[config.mk]
export PLATFORM = asap7
export DESIGN_NAME = mips_muldiv_unit_flat
export DESIGN_NICKNAME = d
export VERILOG_FILES = /design/src/rtl/mips_muldiv_unit_if.sv /design/src/rtl/mips_muldiv_unit.sv /design/src/flat_wrapper.sv
export SDC_FILE = /design/constraint.sdc
export NUM_CORES = 1
export LEC_CHECK = 0
export ABC_AREA = 0
export ABC_CLOCK_PERIOD_IN_PS = 2180
export BUFFER_PORTS_ARGS = -buffer_cell BUFx4_ASAP7_75t_R
export CORE_ASPECT_RATIO = 0.8
export CORE_UTILIZATION = 35
export CORNER = WC
export CTS_CLUSTER_SIZE = 16
export DETAILED_ROUTE_END_ITERATION = 16
export GPL_TIMING_DRIVEN = 0
export SETUP_SLACK_MARGIN = 15.0
export SLEW_MARGIN = 15
export SYNTH_ARGS = -nofsm -noshare
export SYNTH_HDL_FRONTEND = slang
export SYNTH_SLANG_ARGS = --single-unit
[constraint.sdc]
# times in ps, capacitances in fF
create_clock -name clk -period 2180 [get_ports clk]
set_input_delay 109 -clock clk [delete_from_list [all_inputs] [get_ports clk]]
set_output_delay 109 -clock clk [all_outputs]
set_load 1 [all_outputs]
[src/rtl/mips_muldiv_unit_if.sv]
// mips_muldiv_unit_if: issue/result bundle between the pipeline and the mul/div unit.
// master = pipeline side (drives requests); slave = mul/div unit (drives status, hi, lo).
interface mips_muldiv_unit_if #(
    parameter int DATA_W = 32
);
    logic              in_valid;
    logic              in_ready;
    logic [5:0]        fncode;
    logic [DATA_W-1:0] op_a;
    logic [DATA_W-1:0] op_b;
    logic              busy;
    logic              done;
    logic [DATA_W-1:0] hi;
    logic [DATA_W-1:0] lo;

    modport master (
        output in_valid, fncode, op_a, op_b,
        input  in_ready, busy, done, hi, lo
    );

    modport slave (
        input  in_valid, fncode, op_a, op_b,
        output in_ready, busy, done, hi, lo
    );
endinterface

[src/rtl/mips_muldiv_unit.sv]
// mips_muldiv_unit: iterative MULT/MULTU/DIV/DIVU unit that owns HI/LO.
// MTHI/MTLO write in one cycle; MFHI/MFLO and unknown codes do nothing.
// Ports: clk, rst_n (async active-low), bus (slave modport):
//   in_valid/in_ready/fncode/op_a/op_b in, busy/done/hi/lo out.
// Option: define MULDIV_FAST_MUL_EN for a single-cycle multiply (IDLE -> FIX).
module mips_muldiv_unit #(
    parameter int DATA_W = 32
) (
    input  logic                clk,
    input  logic                rst_n,
    mips_muldiv_unit_if.slave   bus
);
    localparam int CW = $clog2(DATA_W);
    localparam int PW = 2 * DATA_W;

    localparam logic [5:0] FUNCT_MTHI  = 6'h11;
    localparam logic [5:0] FUNCT_MTLO  = 6'h13;
    localparam logic [5:0] FUNCT_MULT  = 6'h18;
    localparam logic [5:0] FUNCT_MULTU = 6'h19;
    localparam logic [5:0] FUNCT_DIV   = 6'h1A;
    localparam logic [5:0] FUNCT_DIVU  = 6'h1B;

    typedef enum logic [1:0] {
        S_IDLE,
        S_RUN,
        S_FIX
    } state_t;

    state_t            r_state;
    state_t            w_state_nxt;
    logic [CW-1:0]     r_cnt;
    logic              r_done;
    logic [DATA_W-1:0] r_hi;
    logic [DATA_W-1:0] r_lo;
    // r_ph: product high / partial remainder; r_pl: multiplier / quotient
    logic [DATA_W-1:0] r_ph;
    logic [DATA_W-1:0] r_pl;
    logic [DATA_W-1:0] r_m;
    logic [DATA_W-1:0] r_a_orig;
    logic              r_is_div;
    logic              r_dbz;
    logic              r_neg_q;
    logic              r_neg_r;

    logic              w_idle;
    logic              w_accept;
    logic              w_is_mul;
    logic              w_is_div;
    logic              w_signed;
    logic              w_mthi;
    logic              w_mtlo;
    logic [DATA_W-1:0] w_abs_a;
    logic [DATA_W-1:0] w_abs_b;
    logic              w_neg_q;
    logic              w_neg_r;
    logic [DATA_W:0]   w_mul_sum;
    logic [DATA_W+1:0] w_div_shift;
    logic [DATA_W+1:0] w_div_diff;
    logic              w_div_ok;
    logic [PW-1:0]     w_prod;
    logic [PW-1:0]     w_prod_fix;
    logic [DATA_W-1:0] w_quo_fix;
    logic [DATA_W-1:0] w_rem_fix;
`ifdef MULDIV_FAST_MUL_EN
    logic [PW-1:0]     w_fast_prod;
`endif

    assign w_idle   = (r_state == S_IDLE);
    assign w_accept = bus.in_valid && w_idle;

    assign w_is_mul = (bus.fncode == FUNCT_MULT) || (bus.fncode == FUNCT_MULTU);
    assign w_is_div = (bus.fncode == FUNCT_DIV)  || (bus.fncode == FUNCT_DIVU);
    assign w_signed = (bus.fncode == FUNCT_MULT) || (bus.fncode == FUNCT_DIV);
    assign w_mthi   = (bus.fncode == FUNCT_MTHI);
    assign w_mtlo   = (bus.fncode == FUNCT_MTLO);

    // Negating 0x80000000 yields itself, which is the correct unsigned magnitude.
    assign w_abs_a = (w_signed && bus.op_a[DATA_W-1]) ? -bus.op_a : bus.op_a;
    assign w_abs_b = (w_signed && bus.op_b[DATA_W-1]) ? -bus.op_b : bus.op_b;
    assign w_neg_q = w_signed && (bus.op_a[DATA_W-1] ^ bus.op_b[DATA_W-1]);
    assign w_neg_r = w_signed && bus.op_a[DATA_W-1];

    // Shift-add step: add multiplicand when multiplier LSB set, then shift right.
    assign w_mul_sum = {1'b0, r_ph} + (r_pl[0] ? {1'b0, r_m} : '0);

    // Restoring step: extra top bit of the difference acts as the borrow.
    assign w_div_shift = {1'b0, r_ph, r_pl[DATA_W-1]};
    assign w_div_diff  = w_div_shift - {2'b00, r_m};
    assign w_div_ok    = ~w_div_diff[DATA_W+1];

    assign w_prod     = {r_ph, r_pl};
    assign w_prod_fix = r_neg_q ? -w_prod : w_prod;
    assign w_quo_fix  = r_neg_q ? -r_pl : r_pl;
    assign w_rem_fix  = r_neg_r ? -r_ph : r_ph;

`ifdef MULDIV_FAST_MUL_EN
    assign w_fast_prod = PW'(w_abs_a) * PW'(w_abs_b);
`endif

    always_ff @(posedge clk or negedge rst_n) begin
        if (!rst_n) begin
            r_state <= S_IDLE;
        end else begin
            r_state <= w_state_nxt;
        end
    end

    always_comb begin
        w_state_nxt = r_state;
        unique case (r_state)
            S_IDLE: begin
                if (w_accept && w_is_div) begin
                    w_state_nxt = S_RUN;
                end
                if (w_accept && w_is_mul) begin
`ifdef MULDIV_FAST_MUL_EN
                    w_state_nxt = S_FIX;
`else
                    w_state_nxt = S_RUN;
`endif
                end
            end
            S_RUN: begin
                if (r_cnt == '0) begin
                    w_state_nxt = S_FIX;
                end
            end
            S_FIX: begin
                w_state_nxt = S_IDLE;
            end
            default: begin
                w_state_nxt = S_IDLE;
            end
        endcase
    end

    always_ff @(posedge clk or negedge rst_n) begin
        if (!rst_n) begin
            r_cnt    <= '0;
            r_done   <= 1'b0;
            r_hi     <= '0;
            r_lo     <= '0;
            r_ph     <= '0;
            r_pl     <= '0;
            r_m      <= '0;
            r_a_orig <= '0;
            r_is_div <= 1'b0;
            r_dbz    <= 1'b0;
            r_neg_q  <= 1'b0;
            r_neg_r  <= 1'b0;
        end else begin
            r_done <= (r_state == S_FIX);
            unique case (r_state)
                S_IDLE: begin
                    if (w_accept) begin
                        unique case (1'b1)
                            w_mthi: r_hi <= bus.op_a;
                            w_mtlo: r_lo <= bus.op_a;
                            w_is_mul, w_is_div: begin
                                r_cnt    <= CW'(DATA_W - 1);
                                r_is_div <= w_is_div;
                                r_dbz    <= w_is_div && (bus.op_b == '0);
                                r_neg_q  <= w_neg_q;
                                r_neg_r  <= w_neg_r;
                                r_a_orig <= bus.op_a;
                                r_ph     <= '0;
                                r_m      <= w_is_div ? w_abs_b : w_abs_a;
                                r_pl     <= w_is_div ? w_abs_a : w_abs_b;
`ifdef MULDIV_FAST_MUL_EN
                                if (w_is_mul) begin
                                    {r_ph, r_pl} <= w_fast_prod;
                                end
`endif
                            end
                            default: begin
                            end
                        endcase
                    end
                end
                S_RUN: begin
                    r_cnt <= r_cnt - CW'(1);
                    if (r_is_div) begin
                        r_ph <= w_div_ok ? w_div_diff[DATA_W-1:0]
                                         : w_div_shift[DATA_W-1:0];
                        r_pl <= {r_pl[DATA_W-2:0], w_div_ok};
                    end else begin
                        r_ph <= w_mul_sum[DATA_W:1];
                        r_pl <= {w_mul_sum[0], r_pl[DATA_W-1:1]};
                    end
                end
                S_FIX: begin
                    if (r_is_div) begin
                        r_lo <= r_dbz ? '1 : w_quo_fix;
                        r_hi <= r_dbz ? r_a_orig : w_rem_fix;
                    end else begin
                        {r_hi, r_lo} <= w_prod_fix;
                    end
                end
                default: begin
                end
            endcase
        end
    end

    assign bus.in_ready = w_idle;
    assign bus.busy     = ~w_idle;
    assign bus.done     = r_done;
    assign bus.hi       = r_hi;
    assign bus.lo       = r_lo;
endmodule
[src/flat_wrapper.sv]
// flat-port wrapper written by rule: the top's interface ports become plain ports
module mips_muldiv_unit_flat 
#(
    parameter int DATA_W = 32
)
  (clk, rst_n, bus_in_valid, bus_fncode, bus_op_a, bus_op_b, bus_in_ready, bus_busy, bus_done, bus_hi, bus_lo);
  mips_muldiv_unit_if #(.DATA_W(DATA_W)) bus_i ();
  input  logic clk;
  input  logic rst_n;
  input wire logic [$bits(bus_i.in_valid)-1:0] bus_in_valid;
  input wire logic [$bits(bus_i.fncode)-1:0] bus_fncode;
  input wire logic [$bits(bus_i.op_a)-1:0] bus_op_a;
  input wire logic [$bits(bus_i.op_b)-1:0] bus_op_b;
  output wire logic [$bits(bus_i.in_ready)-1:0] bus_in_ready;
  output wire logic [$bits(bus_i.busy)-1:0] bus_busy;
  output wire logic [$bits(bus_i.done)-1:0] bus_done;
  output wire logic [$bits(bus_i.hi)-1:0] bus_hi;
  output wire logic [$bits(bus_i.lo)-1:0] bus_lo;
  assign bus_i.in_valid = bus_in_valid;
  assign bus_i.fncode = bus_fncode;
  assign bus_i.op_a = bus_op_a;
  assign bus_i.op_b = bus_op_b;
  assign bus_in_ready = bus_i.in_ready;
  assign bus_busy = bus_i.busy;
  assign bus_done = bus_i.done;
  assign bus_hi = bus_i.hi;
  assign bus_lo = bus_i.lo;
  mips_muldiv_unit #(.DATA_W(DATA_W)) u_core (.clk(clk), .rst_n(rst_n), .bus(bus_i));
endmodule
==> results.sh <==
export IMPL_status="complete, no violations"
export IMPL_yosysTopAreaCell="DFFASRHQNx1"
export IMPL_whs_ps=27.8
export IMPL_die_h_um=28.6
export IMPL_nNetsFinal=2889
export IMPL_worst_slew_pin_slew_ps=193
export IMPL_clkSinkCount=204
export IMPL_slew_violations=0
export IMPL_dp_hpwl_um=9300
export IMPL_synthTopCellsByCount="251 x AO21x1, 238 x XNOR2x2, 209 x BUFx2, 204 x DFFASRHQNx1, 169 x INVx1"
export IMPL_fmax_ghz=0.764
export IMPL_area_growth_pct=12.2
export IMPL_globalRoute_totalOverflow=0
export IMPL_track_usage_pct=13.2
export IMPL_wl_m3_um=4940
export IMPL_rsz0062_at_grt="no"
export IMPL_arrival_ps=1428
export IMPL_placedInstanceArea_um2=341
export IMPL_firstDrtPassIters=4
export IMPL_wl_m4_um=2070
export IMPL_yosys_cell_types_count=44
export IMPL_cap_violations=0
export IMPL_period_needed_ps=1308
export IMPL_setup_ws_ps=872
export IMPL_p_int_uw=525
export IMPL_die_x_um=35.2
export IMPL_design_core_area_um2=879
export IMPL_p_seq_share_pct=18.3
export IMPL_netlist_area_um2=309
export IMPL_num_antenna_cells=0
export IMPL_start_util_pct=35.2
export IMPL_hold_viol_final=0
export IMPL_insertion_delay_ps=133
export IMPL_fillers=4354
export IMPL_swShare_pct=44.1
export IMPL_grt_pass1_vias=23000
export IMPL_grt_max_degree=77
export IMPL_critPathRequiredTime_ps=2299
export IMPL_postRouteWirelength_um=11600
export IMPL_fin_cells=3065
export IMPL_power_density_nw_per_um2=2730
export IMPL_endpoint_kind="flip-flop"
export IMPL_synth_ff_type="DFFASRHQNx1"
export IMPL_final_antenna_net_count=0
export IMPL_power_switching_uw=417
export IMPL_layout_drive_gt1_share_pct=43.3
export IMPL_worstHoldPathType="input port to asynchronous set/reset pin"
export IMPL_tns_ps=0
export IMPL_synth_area_top_cells="DFFASRHQNx1 25%, XNOR2x2 12%, AO21x1 7.1%, BUFx2 4.9%, OA21x2 4.5%"
export IMPL_clk_path_buf_depth=3
export IMPL_place_ws_ps=900
export IMPL_drtIter0Drc=780
export IMPL_placementRows=98
export IMPL_finalSetupViolCount=0
export IMPL_yosysTopAreaCellShare_pct=25.0
export IMPL_gp_congestion=0.660
export IMPL_dr_max_layer_used="M6"
export IMPL_grt_pass1_wl_um=15800
export IMPL_async_reset_ff_share_pct=100
export IMPL_fin_skew_ps=16.9
export IMPL_peakVddDrop_v=0.000860
export IMPL_io_pins=140
export IMPL_die_area_um2=1010
export IMPL_leakage_nw=3770
export IMPL_startpoint_type="flip-flop"
export IMPL_yosysWarnings=1
export IMPL_yosysSeqAreaShare_pct=25.0
export IMPL_post_synth_top_count_cell="AO21x1"
export IMPL_comb_power_share_pct=73.3
export IMPL_cts_buffers=17
export IMPL_ctsResizeCount=0
export IMPL_path_max_fanout=10
export IMPL_dp_cells=3039
export IMPL_tritoncts="done"
export IMPL_path_class="flip-flop to flip-flop"
export IMPL_clockRootBuffer="BUFx8"
export IMPL_via_per_inst=9.08
export IMPL_stdcell_area_um2=347
export IMPL_wl_m2_um=4290
export IMPL_fin_crit_sh_pct=60.0
export IMPL_io_buffers=136
export IMPL_relSlewSlack_pct=39.7
export IMPL_cts_clk_slew_worst_paths_ps=20
export IMPL_clkPwrFrac_pct=8.4
export IMPL_h_tree_depth=1
export IMPL_synth_seq_cells=204
export IMPL_drc_errors=0
export IMPL_synth_area_per_cell_um2=0.126
export IMPL_synth_cells=2451
export IMPL_detailroute_via_count=27800
export IMPL_wl_per_cell_um=3.77
critical path, stage by stage, from the launching register on:
cell	delay (ps)
DFFASRHQNx1	80
BUFx2	53
BUFx2	69
BUFx2	83
BUFx2	83
BUFx2	87
BUFx2	100
BUFx2	97
OR2x2	60
FAx1	37
INVx1	41
AO21x1	37
AO221x1	46
AO31x2	44
AO21x1	62
AOI211x1	45
OR3x1	70
AO21x1	53
AO221x1	48
OA211x2	54
BUFx2	30
layout by cell type, fill, tap and decap left out, types with 11 or more instances in the layout:
cell           n
AND2x2       150
AND3x1        85
AND4x1        38
AND5x1        20
AO21x1       251
AO221x1       47
AO222x2       20
AO22x1        14
AO32x1        33
AOI211x1      19
AOI21x1       78
AOI22x1       12
BUFx16f       14
BUFx2        213
BUFx4        135
DFFASRHQNx1  204
INVx1        169
MAJx2         39
NAND2x1      137
NOR2x1       105
OA211x2      116
OA21x2       135
OAI21x1       33
OR2x2         76
OR3x1         82
OR4x1         31
OR5x1         11
TIEHIx1      204
XNOR2x2      238
XOR2x2        38
path summary, 6_finish.rpt:
| check | start | to | slack, ps | cells past startpoint |
|---|---|---|---|---|
| max reg2reg | u_core.r_pl[0]$_DFFE_PN0P_ | u_core.r_ph[31]$_DFFE_PN0P_ | 872 | 20 |
| min | rst_n | u_core.r_a_orig[25]$_DFFE_PN0P_ | 28 | 3 |
| max in group asynchronous | rst_n | u_core.r_m[12]$_DFFE_PN0P_ | 1981 | 5 |
| max | u_core.r_pl[0]$_DFFE_PN0P_ | u_core.r_ph[31]$_DFFE_PN0P_ | 872 | 20 |
| min reg2reg | u_core.r_a_orig[0]$_DFFE_PN0P_ | u_core.r_a_orig[0]$_DFFE_PN0P_ | 108 | 2 |
| min in group clk | bus_op_a[26] | u_core.r_a_orig[26]$_DFFE_PN0P_ | 34 | 2 |
through the flow:
step	utilization, %	power (mW)
floorplan	-	0.717
global placement	38.6	0.846
detailed placement	38.8	0.851
CTS	39.5	0.931
global route	39.5	0.966
finish	39.5	0.946
cells by family (layout without fill, tap and decap cells):
family | after synthesis | after routing | share of synthesized area [%]
XOR/XNOR | 276 | 276 | 14.3
adder cells (fa/ha/maj) | 41 | 41 | 1.79
AO/OA/AOI/OAI | 799 | 799 | 29.4
flip-flops | 204 | 204 | 25.0
buffers and inverters | 380 | 545 | 7.39
other | 1 | 204 | 0.0141
AND/OR/NAND/NOR | 750 | 750 | 22.1
sequential cells by signal, summed over array words and instances, names as in the netlist:
signal           cells
u_core.r_a_orig     32
u_core.r_state       2
u_core.r_is_div      1
u_core.r_pl         32
u_core.r_dbz         1
u_core.r_neg_r       1
u_core.r_neg_q       1
u_core.bus.done      1
u_core.r_m          32
u_core.bus.lo       32
u_core.bus.hi       32
u_core.r_ph         32
u_core.r_cnt         5
metal layers:
metal	up-vias	global-route usage, %
M6	0	0
M1	9188	-
M2	15600	33.0
M5	23	1.60
M4	257	7.07
M3	2823	23.5
M7	-	0
layout make-up:
type / instances / area (um2) / share of cell area (%)
tap: 246 / 7.17 / 2.07
buffer: 211 / 15.5 / 4.46
clock buffer: 22 / 5.72 / 1.65
tie: 204 / 8.92 / 2.57
clock inverter: 2 / 0.467 / 0.134
multi-input combinational: 1866 / 209 / 60.3
inverter: 169 / 7.39 / 2.13
timing repair buffer: 141 / 15.5 / 4.46
sequential: 204 / 77.3 / 22.3
power by group through the flow:
stage,Combinational [mW],Sequential (mW),Clock [mW]
5_1_grt,0.708,0.175,0.0825
2_1_floorplan,0.549,0.168,0
3_3_place_gp,0.672,0.174,0
6_report,0.693,0.173,0.0795
4_1_cts,0.679,0.173,0.0795
3_5_place_dp,0.677,0.174,0
timing repair:
item,4_1_cts,5_1_grt
hold buffers,1,1
endpoints found under the setup margin,0,0
setup buffers,0,0
endpoints found under the hold margin,34,1
Power figures use the tool's default switching activity.
